### src/rtl/key_debounce_ch.sv
// One push-button channel: two-flop synchroniser, debounce FSM, and hold/auto-repeat timing.
// All outputs are registered; pulses are one cycle wide.
module key_debounce_ch #(
  parameter logic [19:0] CNT_MAX    = 20'd999_999,
  parameter logic [25:0] LONG_MAX   = 26'd49_999_999,
  parameter logic [23:0] REPEAT_MAX = 24'd9_999_999
) (
  input  logic sys_clk,
  input  logic sys_rst_n,
  input  logic key_in,
  output logic key_level,
  output logic key_press,
  output logic key_release,
  output logic key_long,
  output logic key_repeat
);

  localparam logic [1:0] IDLE      = 2'd0;
  localparam logic [1:0] PRESS_FLT = 2'd1;
  localparam logic [1:0] DOWN      = 2'd2;
  localparam logic [1:0] REL_FLT   = 2'd3;

  logic        sync1_q, ks_q;
  logic [1:0]  state_q, state_d;
  logic [19:0] cnt_q, cnt_d;
  logic [25:0] hold_q, hold_d;
  logic [23:0] rpt_q, rpt_d;
  logic        rpt_en_q, rpt_en_d;
  logic        level_q, level_d;
  logic        press_q, press_d;
  logic        release_q, release_d;
  logic        long_q, long_d;
  logic        repeat_q, repeat_d;

  always_comb begin
    state_d   = state_q;
    cnt_d     = cnt_q;
    hold_d    = hold_q;
    rpt_d     = rpt_q;
    rpt_en_d  = rpt_en_q;
    level_d   = level_q;
    press_d   = 1'b0;
    release_d = 1'b0;
    long_d    = 1'b0;
    repeat_d  = 1'b0;
    case (state_q)
      IDLE: begin
        if (!ks_q) begin
          state_d = PRESS_FLT;
          cnt_d   = '0;
        end
      end
      PRESS_FLT: begin
        if (ks_q) begin
          state_d = IDLE;
        end else if (cnt_q == CNT_MAX) begin
          state_d  = DOWN;
          press_d  = 1'b1;
          level_d  = 1'b1;
          hold_d   = '0;
          rpt_en_d = 1'b0;
        end else begin
          cnt_d = cnt_q + 20'd1;
        end
      end
      DOWN: begin
        if (ks_q) begin
          state_d = REL_FLT;
          cnt_d   = '0;
        end
      end
      default: begin
        if (!ks_q) begin
          state_d = DOWN;
        end else if (cnt_q == CNT_MAX) begin
          state_d   = IDLE;
          release_d = 1'b1;
          level_d   = 1'b0;
        end else begin
          cnt_d = cnt_q + 20'd1;
        end
      end
    endcase

    // Hold timing runs while held, but is muted on the release edge itself.
    if ((state_q == DOWN || state_q == REL_FLT) && state_d != IDLE) begin
      if (hold_q != LONG_MAX) hold_d = hold_q + 26'd1;
      if (hold_q == LONG_MAX && !rpt_en_q) begin
        long_d   = 1'b1;
        rpt_en_d = 1'b1;
        rpt_d    = '0;
      end else if (rpt_en_q) begin
        if (rpt_q == REPEAT_MAX) begin
          repeat_d = 1'b1;
          rpt_d    = '0;
        end else begin
          rpt_d = rpt_q + 24'd1;
        end
      end
    end
  end

  always_ff @(posedge sys_clk or negedge sys_rst_n) begin
    if (!sys_rst_n) begin
      sync1_q   <= 1'b1;
      ks_q      <= 1'b1;
      state_q   <= IDLE;
      cnt_q     <= '0;
      hold_q    <= '0;
      rpt_q     <= '0;
      rpt_en_q  <= 1'b0;
      level_q   <= 1'b0;
      press_q   <= 1'b0;
      release_q <= 1'b0;
      long_q    <= 1'b0;
      repeat_q  <= 1'b0;
    end else begin
      sync1_q   <= key_in;
      ks_q      <= sync1_q;
      state_q   <= state_d;
      cnt_q     <= cnt_d;
      hold_q    <= hold_d;
      rpt_q     <= rpt_d;
      rpt_en_q  <= rpt_en_d;
      level_q   <= level_d;
      press_q   <= press_d;
      release_q <= release_d;
      long_q    <= long_d;
      repeat_q  <= repeat_d;
    end
  end

  assign key_level   = level_q;
  assign key_press   = press_q;
  assign key_release = release_q;
  assign key_long    = long_q;
  assign key_repeat  = repeat_q;

endmodule

### src/rtl/key_filter.sv
// Debounces KEY_W independent active-low push-buttons into clean level,
// press/release, long-press and auto-repeat events.
module key_filter #(
  parameter int          KEY_W      = 4,
  parameter logic [19:0] CNT_MAX    = 20'd999_999,
  parameter logic [25:0] LONG_MAX   = 26'd49_999_999,
  parameter logic [23:0] REPEAT_MAX = 24'd9_999_999
) (
  input  logic             sys_clk,
  input  logic             sys_rst_n,
  input  logic [KEY_W-1:0] key_in,
  output logic [KEY_W-1:0] key_level,
  output logic [KEY_W-1:0] key_press,
  output logic [KEY_W-1:0] key_release,
  output logic [KEY_W-1:0] key_long,
  output logic [KEY_W-1:0] key_repeat
);

  for (genvar i = 0; i < KEY_W; i++) begin : g_ch
    key_debounce_ch #(
      .CNT_MAX    (CNT_MAX),
      .LONG_MAX   (LONG_MAX),
      .REPEAT_MAX (REPEAT_MAX)
    ) u_ch (
      .sys_clk     (sys_clk),
      .sys_rst_n   (sys_rst_n),
      .key_in      (key_in[i]),
      .key_level   (key_level[i]),
      .key_press   (key_press[i]),
      .key_release (key_release[i]),
      .key_long    (key_long[i]),
      .key_repeat  (key_repeat[i])
    );
  end

endmodule

### config.mk
export PLATFORM = ihp-sg13g2
export DESIGN_NAME = key_filter
export DESIGN_NICKNAME = d
export VERILOG_FILES = /design/src/rtl/key_debounce_ch.sv /design/src/rtl/key_filter.sv
export SDC_FILE = /design/constraint.sdc
export NUM_CORES = 1
export LEC_CHECK = 0
export BUFFER_PORTS_ARGS = -buffer_cell sg13g2_buf_1
export CORE_ASPECT_RATIO = 1.25
export CORE_MARGIN = 20
export CORE_UTILIZATION = 50
export DETAILED_ROUTE_END_ITERATION = 10
export GPL_TIMING_DRIVEN = 1
export HOLD_SLACK_MARGIN = 0.03
export PLACE_DENSITY = 0.72
export SLEW_MARGIN = 10
export SYNTH_ARGS = -nofsm -noshare
export SYNTH_HDL_FRONTEND = slang
export SYNTH_HIERARCHICAL = 1
export SYNTH_SLANG_ARGS = --single-unit
### constraint.sdc
create_clock -name sys_clk -period 1.9 [get_ports sys_clk]
set_input_delay 0.095 -clock sys_clk [delete_from_list [all_inputs] [get_ports sys_clk]]
set_output_delay 0.095 -clock sys_clk [all_outputs]
set_load 0.02 [all_outputs]
==> results by group, run 1 <==
Critical path
  • Crit Path Category: register to register
  • Critical path, cell by cell: and4_1 > nand3_1 > buf_1 > or4_1 > buf_1 > buf_1 > nand4_1 > nand3_1 > o21ai_1
  • Worst stage delay on the critical path: 0.26 ns
  • CP Depth: 9
  • Crit path arrival time: 1.85 ns
  • Worst Path Max Fanout: 8
  • Worst r2r path cells: 9
  • CP max stage cell: dfrbpq_1
  • CP Capture Type: register
  • Worst EP required: 2.03 ns
  • Setup crit start kind: register
  • CP Buf/Inv Count: 3
  • Top delay family on crit path: simple AND/OR/NAND/NOR gates
  • CP dominant cell by count: buf_1

Timing
  • Period utilisation layout: around nine tenths
  • Final setup fails: 0
  • Max-fanout violation count: 0
  • Final WS setup: around 0.18 ns
  • Fin Hold WS: between 0.15 and 0.2 ns
  • Max frequency: around 0.58 GHz
  • Measured slew at the worst slew-check pin: around 0.50 ns
  • Setup TNS: 0 ns
  • Final Hold Vio Count: 0
  • RSZ-0062 raised after global routing: false
  • Slew HR: around four fifths
  • Fin crit period: around 1.7 ns
  • Final Skew: about 0.0073 ns
  • Slew Limit Fails: 0

GRT
  • Initial antenna violation count: 0
  • GRT Resource Usage Total: about 9%
  • Grt total ovfl: 0
  • Vias in the first global route: between 15000 and 20000
  • Largest net degree at the start of global routing: 9
  • First-pass GRT wire length: ~110000 um

Clocking
  • CTS buffer count: 49
  • H-tree lvl count: 3
  • Clk buf depth: 3
  • CTS tree: done
  • Gates resized, CTS repair: 0
  • Reg clk slew, reported paths: approximately 0.030 ns
  • Clk sinks: between 300 and 400
  • Clock root cell: buf_16
  • Skew-Pair Late Insertion Delay: between 0.2 and 0.3 ns

Yosys
  • Synth cell types: 39
  • Post-synth top area share: ~44%
  • Number of synthesized register bits: 320
  • Sequential share of the synthesized area: between 40 and 50%
  • Synth area leaders: dfrbpq_1 (44%), o21ai_1 (7.3%), nand3_1 (3.9%), nand4_1 (3.8%), nand2_1 (3.7%)
  • Post-Synthesis Cells: between 2000 and 2500
  • Warnings from Yosys: 7
  • Avg Cell Area, Syn: around 15 um^2
  • Area leader, netlist: dfrbpq_1
  • Synth top cells by count: dfrbpq_1 (320), o21ai_1 (288), nand2_1 (185)
  • Most frequent cell after synthesis: dfrbpq_1
  • Ys flop type: dfrbpq_1
  • Mapped cell area: roughly 0.036 mm^2
  • Post-synth net total: 2401

Power
  • Psw: 2.25 mW
  • Overall Power: about 15 mW
  • Share of power burned in registers: between 60% and 70%
  • PwrDens: between 400 and 500 mW/mm^2
  • Internal power: about 13 mW
  • Combinational share of power: 1.8%
  • P_leak: about 2200 nW
  • VDD IR max: about 0.011 V
  • Clock share of power: between 30% and 40%
  • Switch share: between 10 and 15%

Cells and area
  • Share of cells above drive strength 1: 5.25%
  • ANT cells: 0
  • Final #Nets: between 2000 and 3000
  • Final instance area: between 0.03 and 0.04 mm^2
  • Area grow syn2layout: 6.04%
  • Fin util: 53.9%
  • Layout Cells excl Fill: 2494

Placed design
  • Dpl ws: roughly 0.16 ns
  • Final Wtd Congestion: ~0.47
  • Post-Place Cell Area: between 0.03 and 0.04 mm^2
  • Cell total after placement: approximately 2400
  • HPWL Detailed: about 49000 um
  • PortBufs: 25

Floorplan
  • Die height: about 340 um
  • Core area: 0.0705 mm^2
  • Core Rows: 78
  • # IOs: 26
  • Die footprint: approximately 0.095 mm^2
  • Tapcells: 0
  • Die width: between 200 and 300 um
  • Starting Density: about 51%

Job
  • Maxcap violations: 0

Detailed routing
  • Final Routed Wirelength: about 66000 um
  • Via density: about 7.2
  • DRC violations left: 0
  • Routed wl Metal3: 25900 um
  • Drt first pass iters: 5
  • Vias: ~18000
  • DR WL/cell: 26.4 um
  • Metal4 WL: ~4100 um
  • Initial drt markers: about 1600
  • Post-DRT Antenna Nets: 0
  • DRT Metal2 WL: approximately 36000 um
  • Top Metal Used: Metal5

Run status
  • Run status: finished clean

Min path
  • Hold path depth: 0
  • Hold crit path type: register to register
path summary, 6_finish.rpt:
path                                      endpoint             startpoint  slack [ns]
setup / recovery           g_ch[2].u_ch/hold_q[11]  g_ch[2].u_ch/cnt_q[0]        0.18
hold / removal                   g_ch[0].u_ch/ks_q   g_ch[0].u_ch/sync1_q        0.19
setup reg to reg           g_ch[2].u_ch/hold_q[11]  g_ch[2].u_ch/cnt_q[0]        0.18
hold reg to reg                  g_ch[0].u_ch/ks_q   g_ch[0].u_ch/sync1_q        0.19
max in group asynchronous   g_ch[2].u_ch/rpt_q[12]              sys_rst_n        1.01
min in group asynchronous   g_ch[1].u_ch/rpt_q[13]              sys_rst_n        0.34
metal layers:
layer   track usage [%]  vias to the layer above
Metal1                -                     9001
Metal2             24.0                     8280
Metal3             12.4                      740
Metal4            0.386                       18
Metal5                0                        -
sequential cells by signal (all words and copies together) (netlist names):
signal / cells
g_ch.u_ch/key_repeat: 4
g_ch.u_ch/state_q: 8
g_ch.u_ch/key_level: 4
g_ch.u_ch/key_release: 4
g_ch.u_ch/hold_q: 104
g_ch.u_ch/sync1_q: 4
g_ch.u_ch/ks_q: 4
g_ch.u_ch/cnt_q: 80
g_ch.u_ch/rpt_en_q: 4
g_ch.u_ch/rpt_q: 96
g_ch.u_ch/key_press: 4
g_ch.u_ch/key_long: 4
cell families after synthesis:
kind of cell | share of synthesized area (%)
simple gates | 30.2
flops | 43.7
buf+inv | 8.45
compound gates | 14.8
xor+xnor | 1.54
mux | 1.21
placed cells by master, fill, tap and decap left out, types with 2 or more instances in the layout:
master	netlist	final
nand3_1	155	155
or3_1	12	12
buf_8	14	5
nor3_2	9	9
and2_1	62	62
inv_2	3	3
or2_1	29	29
dfrbpq_1	320	320
nor2_1	116	116
a221oi_1	26	26
nand2_1	185	185
buf_16	1	49
nor2b_2	2	2
a21oi_2	20	20
buf_4	31	3
nand2b_1	49	49
nor3_1	73	73
nor2b_1	44	44
inv_1	152	152
o21ai_1	288	288
xnor2_1	35	35
or4_1	41	41
nand3b_1	6	6
buf_1	115	236
and3_1	37	37
nand4_1	125	125
and4_1	57	57
buf_2	56	19
a21o_1	50	50
nor4_2	12	12
mux2_1	24	24
nor2_2	6	6
a22oi_1	24	24
a21oi_1	126	126
nor4_1	84	84
xor2_1	3	3
dlygate4sd3_1	0	4
power by group through the flow:
| stage | Sequential (mW) | Clock (mW) | Combinational, mW |
|---|---|---|---|
| 3_3_place_gp | 9.38 | 0 | 0.264 |
| 2_1_floorplan | 9.35 | 0 | 0.179 |
| 3_5_place_dp | 9.39 | 0 | 0.272 |
| 6_report | 9.32 | 5.74 | 0.274 |
| 5_1_grt | 9.33 | 6.05 | 0.307 |
| 4_1_cts | 9.32 | 5.80 | 0.279 |
repair_timing:
item / in CTS / in global routing
setup endpoints to repair: 0 / 2
setup buffers: 0 / 5
hold buffers: 4 / 0
endpoints found under the hold margin: 4 / 0
area by class of cell:
type,instances,area (um^2)
clock buffer,49,2220
sequential,320,15700
inverter,156,860
timing repair buffer,267,2110
multi-input combinational,1702,17100
fill,3899,32500
worst reg2reg max path, stage by stage (launching register included):
cell and delay [ns]:
dfrbpq_1 0.26, and4_1 0.24, nand3_1 0.15, buf_1 0.13, or4_1 0.23, buf_1 0.16
buf_1 0.17, nand4_1 0.10, nand3_1 0.09, o21ai_1 0.06
Power figures use the tool's default switching activity.
==> inputs of run 2 (changes only) <==
--- a/config.mk
+++ b/config.mk
@@ -6,9 +6,10 @@
 export NUM_CORES = 1
 export LEC_CHECK = 0
 export BUFFER_PORTS_ARGS = -buffer_cell sg13g2_buf_1
-export CORE_ASPECT_RATIO = 1.25
+export CORE_ASPECT_RATIO = 2
 export CORE_MARGIN = 20
 export CORE_UTILIZATION = 50
+export CTS_CLUSTER_SIZE = 5
 export DETAILED_ROUTE_END_ITERATION = 10
 export GPL_TIMING_DRIVEN = 1
 export HOLD_SLACK_MARGIN = 0.03
==> run 2 against run 1 <==
Compared with the run above: the run now ends with fanout limit unresolved; final cell count is 2.0% higher; register-to-register slack worse by 0.04 ns; clock power is 50% higher; maximum frequency is 2.3% lower; count of clock-buffer cells in the layout is 32 higher; sequential share of layout area is 1.6 points lower; die area is 1.2% higher; non-clock buffer count is 17 higher; wire length is 9.3% higher.
==> results by group, run 2 (synthesis results as in run 1) <==
Detailed routing
  • Final Routed Wirelength: 72100 um (+9.3%)
  • Initial drt markers: 1669 (+3.3%)
  • Vias: 18800 (+4.4%)
  • Post-DRT Antenna Nets: 0 (unchanged)
  • DRC violations left: 0 (unchanged)
  • Via density: 7.41 (+2.4%)
  • Drt first pass iters: 6 (+1)
  • DR WL/cell: 28.3 um (+7.2%)

Floorplan
  • Tapcells: 0 (unchanged)
  • # IOs: 26 (unchanged)
  • Die footprint: 0.0960 mm^2 (+1.2%)
  • Die height: 419 um (+23%)
  • Core Rows: 99 (+27%)
  • Core area: 0.0708 mm^2 (+0.42%)
  • Starting Density: 50.7% (-0.21 points)
  • Die width: 229 um (-18%)

Critical path
  • Crit path arrival time: 1.94 ns (+0.09 ns)
  • Worst R2R Start: g_ch[3].u_ch/cnt_q[1]
  • Critical path launch point: g_ch[3].u_ch/cnt_q[1]
  • CP Depth: 6 (-3)
  • CP Capture Type: register
  • Critical path, cell by cell: and4_1 > nand4_1 > nor4_2 > nand4_1 > xor2_1 > nor2_1
  • Top delay family on crit path: simple AND/OR/NAND/NOR gates
  • FF-to-FF End: g_ch[3].u_ch/cnt_q[18]
  • Crit Path Category: register to register
  • CP dominant cell by count: nand4_1
  • Worst r2r path cells: 6 (-3)
  • Worst Path Max Fanout: 8 (unchanged)
  • R2R Setup Slk: 0.14 ns (-0.04 ns)
  • Worst EP required: 2.08 ns (+0.05 ns)
  • Worst stage delay on the critical path: 0.35 ns (+0.09 ns)
  • Critical Path Sink: g_ch[3].u_ch/cnt_q[18]
  • Setup crit start kind: register
  • CP max stage cell: nand4_1
  • CP Buf/Inv Count: 0 (-3)

Placed design
  • PortBufs: 25 (unchanged)
  • Final Wtd Congestion: 0.497 (+5.0%)
  • Cell total after placement: 2453 (+0.70%)
  • Dpl ws: 0.0145 ns (-0.149 ns)
  • HPWL Detailed: 55000 um (+12%)

Cells and area
  • Most flops, register: g_ch.u_ch/hold_q
  • Area grow syn2layout: 10.4%
  • ANT cells: 0 (unchanged)
  • Share of cells above drive strength 1: 6.25% (+1.0 points)
  • Biggest regs: g_ch.u_ch/hold_q (104), g_ch.u_ch/rpt_q (96), g_ch.u_ch/cnt_q (80)
  • Final #Nets: 2551 (+2.0%)
  • Commonest non-fill, non-tap cell in the layout: dfrbpq_1
  • Commonest non-fill, non-tap cells in the layout: dfrbpq_1 (320), o21ai_1 (288), buf_1 (257), nand2_1 (185), nand3_1 (155)
  • Largest register FFs: 104 (unchanged)
  • Layout Cells excl Fill: 2543 (+2.0%)

Job
  • Maxcap violations: 0 (unchanged)

Power
  • VDD IR max: 0.0103 V (-2.8%)
  • Internal power: 15.5 mW (+19%)
  • PwrDens: 461 mW/mm^2 (+14%)
  • Clock share of power: 47.3% (+9.9 points)
  • P_leak: 2180 nW (-1.5%)
  • Share of power burned in registers: 51.2% (-9.6 points)
  • Combinational share of power: 1.5% (-0.3 points)
  • Overall Power: 18.2 mW (+19%)
  • Psw: 2.73 mW (+21%)
  • Switch share: 15.0% (+0.28 points)

GRT
  • Largest net degree at the start of global routing: 17 (+8)
  • Grt total ovfl: 0 (unchanged)
  • GRT Resource Usage Total: 9.83% (+0.91 points)
  • Vias in the first global route: 17100 (+0.75%)
  • First-pass GRT wire length: 114000 um (+7.0%)
  • Initial antenna violation count: 0 (unchanged)

Timing
  • Fin Hold WS: 0.193 ns (+0.00223 ns)
  • Measured slew at the worst slew-check pin: 0.565 ns (+0.0611 ns)
  • Final setup fails: 0 (unchanged)
  • Final WS setup: 0.143 ns (-0.0399 ns)
  • Final Skew: 0.00712 ns (-0.000204 ns)
  • Period utilisation layout: 92.5% (+2.1 points)
  • Max-fanout violation count: 1 (+1)
  • RSZ-0062 raised after global routing: true
  • Slew HR: 77.5% (-2.4 points)
  • Fin crit period: 1.76 ns (+0.0399 ns)
  • Slew Limit Fails: 0 (unchanged)
  • Max frequency: 0.569 GHz (-2.3%)
  • Final Hold Vio Count: 0 (unchanged)

Run status
  • Failing checks: fanout limit
  • Run status: complete, but fails checks

Clocking
  • Clk buf depth: 3 (unchanged)
  • H-tree lvl count: 4 (+1)
  • Skew-Pair Late Insertion Delay: 0.31 ns (+0.04 ns)
  • Clock root cell: buf_16
  • Clk sinks: 320 (unchanged)
  • CTS tree: done
  • CTS buffer count: 81 (+65%)
  • Reg clk slew, reported paths: 0.02 ns (about the same)

Min path
  • Hold path depth: 0 (unchanged)
  • Hold crit path type: register to register
==> run 2: changes by cell type in the layout (fill, tap and decap cells not counted), sizes merged <==
cell,before,now
buf,312,361
==> run 2: worst reg2reg max path: cells and delay by family (launching register included) <==
kind	cells	stage delay, ns
AND/OR/NAND/NOR	5	1.26
XOR/XNOR	1	0.14
flip-flops	1	0.24
==> run 2: worst min-delay path by stage <==
| stage | startpoint | to | slack (ns) |
|---|---|---|---|
| 3_5_place_dp | g_ch[1].u_ch/sync1_q | g_ch[1].u_ch/ks_q | 0.19 |
| 2_1_floorplan | key_in[0] | g_ch[0].u_ch/sync1_q | 0.15 |
| 3_3_place_gp | g_ch[1].u_ch/sync1_q | g_ch[1].u_ch/ks_q | 0.19 |
| 4_1_cts | g_ch[1].u_ch/sync1_q | g_ch[1].u_ch/ks_q | 0.19 |
| 5_1_grt | g_ch[1].u_ch/sync1_q | g_ch[1].u_ch/ks_q | 0.20 |
| 6_report | g_ch[1].u_ch/sync1_q | g_ch[1].u_ch/ks_q | 0.19 |
==> run 2: area by class of cell <==
type	instances	area, um^2
inverter	156	860
fill	3806	31200
clock buffer	81	3670
sequential	320	15700
multi-input combinational	1702	17100
timing repair buffer	284	2220
==> run 2: power groups by stage <==
stage | logic [mW] | clock network [mW] | registers, mW
6_report | 0.278 | 8.63 | 9.33
4_1_cts | 0.281 | 8.69 | 9.33
2_1_floorplan | 0.179 | 0 | 9.35
3_5_place_dp | 0.273 | 0 | 9.39
5_1_grt | 0.310 | 8.96 | 9.34
3_3_place_gp | 0.262 | 0 | 9.38
==> run 2: routing by layer <==
layer / wire length [um] / vias to the layer above / GRT usage, %
Metal1: - / 9136 / -
Metal2: 41800 / 8692 / 29.5
Metal3: 23100 / 994 / 10.8
Metal4: 7100 / 14 / 0.924
Metal5: 66 / - / 0
==> run 2: repair_timing <==
action / in CTS / in global routing
hold buffers: 4 / 0
pin swaps: 0 / 2
endpoints found under the setup margin: 1 / 10
setup buffers: 0 / 5
gates resized for setup: 1 / 0
endpoints found under the hold margin: 4 / 0
==> run 2: stage by stage <==
step	utilization, %	setup TNS (ns)	instance area, um^2
final	55.9	0	39600
after CTS	55.9	0	39500
after floorplan	-	0	35900
after detailed placement	50.6	0	35800
after global routing	55.9	-0.00957	39600
after global placement	50.6	0	35800
==> inputs of run 3 (changes only) <==
--- a/config.mk
+++ b/config.mk
@@ -14,6 +14,7 @@
 export GPL_TIMING_DRIVEN = 1
 export HOLD_SLACK_MARGIN = 0.03
 export PLACE_DENSITY = 0.72
+export SKIP_CTS_REPAIR_TIMING = 1
 export SLEW_MARGIN = 10
 export SYNTH_ARGS = -nofsm -noshare
 export SYNTH_HDL_FRONTEND = slang
==> constraint.sdc (replaced) <==
create_clock -name sys_clk -period 2 [get_ports sys_clk]
set_input_delay 0.1 -clock sys_clk [delete_from_list [all_inputs] [get_ports sys_clk]]
set_output_delay 0.1 -clock sys_clk [all_outputs]
set_load 0.02 [all_outputs]
==> run 3 against run 2 <==
Compared with the run above: the flow still finishes with violations (fanout limit); critical path depth increased by 1; non-clock buffer count decreased by 32; register-to-register slack improved by 0.07 ns; combinational power decreased by 6%; hold slack got worse by 0.0048 ns; first-iteration DRC count decreased by 20%; sequential share of layout area increased by 0.26 points; critical endpoint is now g_ch[0].u_ch/hold_q[25].
==> results by group, run 3 (synthesis results as in run 1) <==
Power
  • Overall Power: 17.3 mW (-5.0%)
  • Combinational share of power: 1.5% (about the same)
  • Internal power: 14.7 mW (-5.0%)
  • Switch share: 15.0% (about the same)
  • P_leak: 2190 nW (+0.57%)
  • Clock share of power: 47.3% (about the same)
  • PwrDens: 441 mW/mm^2 (-4.4%)
  • VDD IR max: 0.00766 V (-25%)
  • Psw: 2.59 mW (-5.0%)
  • Share of power burned in registers: 51.1% (about the same)

Detailed routing
  • Initial drt markers: 1342 (-20%)
  • DRC violations left: 0 (unchanged)
  • Final Routed Wirelength: 71000 um (-1.6%)
  • Post-DRT Antenna Nets: 0 (unchanged)
  • Via density: 7.45 (+0.54%)
  • Vias: 18700 (-0.72%)
  • Drt first pass iters: 5 (-1)
  • DR WL/cell: 28.3 um (-0.30%)

Timing
  • RSZ-0062 raised after global routing: false
  • Max-fanout violation count: 1 (unchanged)
  • Measured slew at the worst slew-check pin: 0.557 ns (-0.00768 ns)
  • Setup TNS: 0 ns (unchanged)
  • Slew HR: 77.8% (+0.31 points)
  • Period utilisation layout: 89.6% (-2.9 points)
  • Final setup fails: 0 (unchanged)
  • Fin crit period: 1.79 ns (+0.0338 ns)
  • Slew Limit Fails: 0 (unchanged)
  • Final Hold Vio Count: 0 (unchanged)
  • Max frequency: 0.558 GHz (-1.9%)
  • Final Skew: 0.00930 ns (+0.00218 ns)

Placed design
  • Final Wtd Congestion: 0.484 (-2.7%)
  • PortBufs: 25 (unchanged)
  • HPWL Detailed: 53900 um (-2.0%)

Critical path
  • Setup crit start kind: register
  • Critical path, cell by cell: nand4_1 > nor2_2 > and3_1 > o21ai_1 > buf_1 > a21oi_1 > o21ai_1
  • CP Buf/Inv Count: 1 (+1)
  • Top delay family on crit path: simple AND/OR/NAND/NOR gates
  • CP dominant cell by count: o21ai_1
  • Worst Path Max Fanout: 8 (unchanged)
  • Crit path arrival time: 1.98 ns (+0.04 ns)
  • CP max stage cell: o21ai_1
  • Worst EP required: 2.19 ns (+0.11 ns)
  • Crit Path Category: register to register
  • CP Capture Type: register
  • Worst stage delay on the critical path: 0.31 ns (-0.04 ns)

Clocking
  • CTS buffer count: 81 (unchanged)
  • Skew-Pair Late Insertion Delay: 0.31 ns (about the same)
  • Clock root cell: buf_16
  • Clk sinks: 320 (unchanged)
  • Reg clk slew, reported paths: 0.02 ns (about the same)
  • CTS tree: done
  • Clk buf depth: 3 (unchanged)
  • H-tree lvl count: 4 (unchanged)

Floorplan
  • Tapcells: 0 (unchanged)
  • Core area: 0.0708 mm^2 (unchanged)
  • Die width: 229 um (unchanged)
  • Die height: 419 um (unchanged)
  • Die footprint: 0.0960 mm^2 (unchanged)
  • Core Rows: 99 (unchanged)
  • Starting Density: 50.7% (unchanged)
  • # IOs: 26 (unchanged)

GRT
  • Largest net degree at the start of global routing: 17 (unchanged)
  • GRT Resource Usage Total: 9.63% (-0.20 points)
  • Initial antenna violation count: 0 (unchanged)
  • Grt total ovfl: 0 (unchanged)
  • Vias in the first global route: 16900 (-1.6%)
  • First-pass GRT wire length: 112000 um (-1.9%)

Run status
  • Run status: complete, but fails checks
  • Failing checks: fanout limit

Cells and area
  • Most flops, register: g_ch.u_ch/hold_q
  • Largest register FFs: 104 (unchanged)
  • Final #Nets: 2519 (-1.3%)
  • Share of cells above drive strength 1: 6.09% (-0.16 points)
  • Area grow syn2layout: 9.67%
  • Commonest non-fill, non-tap cells in the layout: dfrbpq_1 (320), o21ai_1 (288), buf_1 (231), nand2_1 (185), nand3_1 (155)
  • Biggest regs: g_ch.u_ch/hold_q (104), g_ch.u_ch/rpt_q (96), g_ch.u_ch/cnt_q (80)
  • ANT cells: 0 (unchanged)
  • Commonest non-fill, non-tap cell in the layout: dfrbpq_1

Min path
  • Hold crit path type: register to register

Job
  • Maxcap violations: 0 (unchanged)
run 3: layout make-up:
type                       count  area [um^2]
fill                        3816        31500
sequential                   320        15700
inverter                     156          860
timing repair buffer         252         1960
multi-input combinational   1702        17100
clock buffer                  81         3670
run 3: power groups by stage:
stage	combinational [mW]	clock [mW]	sequential (mW)
3_3_place_gp	0.250	0	8.92
2_1_floorplan	0.170	0	8.89
4_1_cts	0.261	8.29	8.86
5_1_grt	0.295	8.54	8.87
6_report	0.262	8.20	8.86
3_5_place_dp	0.260	0	8.92
run 3: path summary, 6_finish.rpt:
| path | start | end | slack, ns | depth (start not counted) |
|---|---|---|---|---|
| hold / removal | g_ch[2].u_ch/sync1_q | g_ch[2].u_ch/ks_q | 0.19 | 0 |
| hold reg to reg | g_ch[2].u_ch/sync1_q | g_ch[2].u_ch/ks_q | 0.19 | 0 |
| max in group asynchronous | sys_rst_n | g_ch[3].u_ch/hold_q[5] | 1.13 | 4 |
| setup / recovery | g_ch[0].u_ch/cnt_q[0] | g_ch[0].u_ch/hold_q[25] | 0.21 | 7 |
| min in group asynchronous | sys_rst_n | g_ch[1].u_ch/hold_q[25] | 0.28 | 2 |
| setup reg to reg | g_ch[0].u_ch/cnt_q[0] | g_ch[0].u_ch/hold_q[25] | 0.21 | 7 |
run 3: layer usage:
metal   up-vias  routed length [um]  track usage (%)
Metal1     9067                   -                -
Metal3     1041               23300             10.8
Metal2     8582               40000             28.4
Metal4       10                7630             1.13
Metal5        -                   6                0
run 3: stage by stage:
stage / std cells / worst slack, ns / util [%] / hold WS (ns) / cell area [um^2]
final: 2511 / 0.209 / 55.6 / 0.188 / 39300
after global routing: 2511 / 0.0327 / 55.6 / 0.191 / 39300
after CTS: 2507 / 0.224 / 55.5 / -0.157 / 39300
after detailed placement: 2426 / 0.202 / 50.3 / 0.184 / 35600
after global placement: 2426 / 0.273 / 50.3 / 0.184 / 35600
after floorplan: 2395 / 0.522 / - / 0.151 / 35900
run 3: worst register-to-register path, delay by kind of cell, from the launching register on:
family          cells  stage delay, ns
flops               1            0.25
compound gates      3            0.48
simple gates        3            0.71
buf+inv             1            0.23
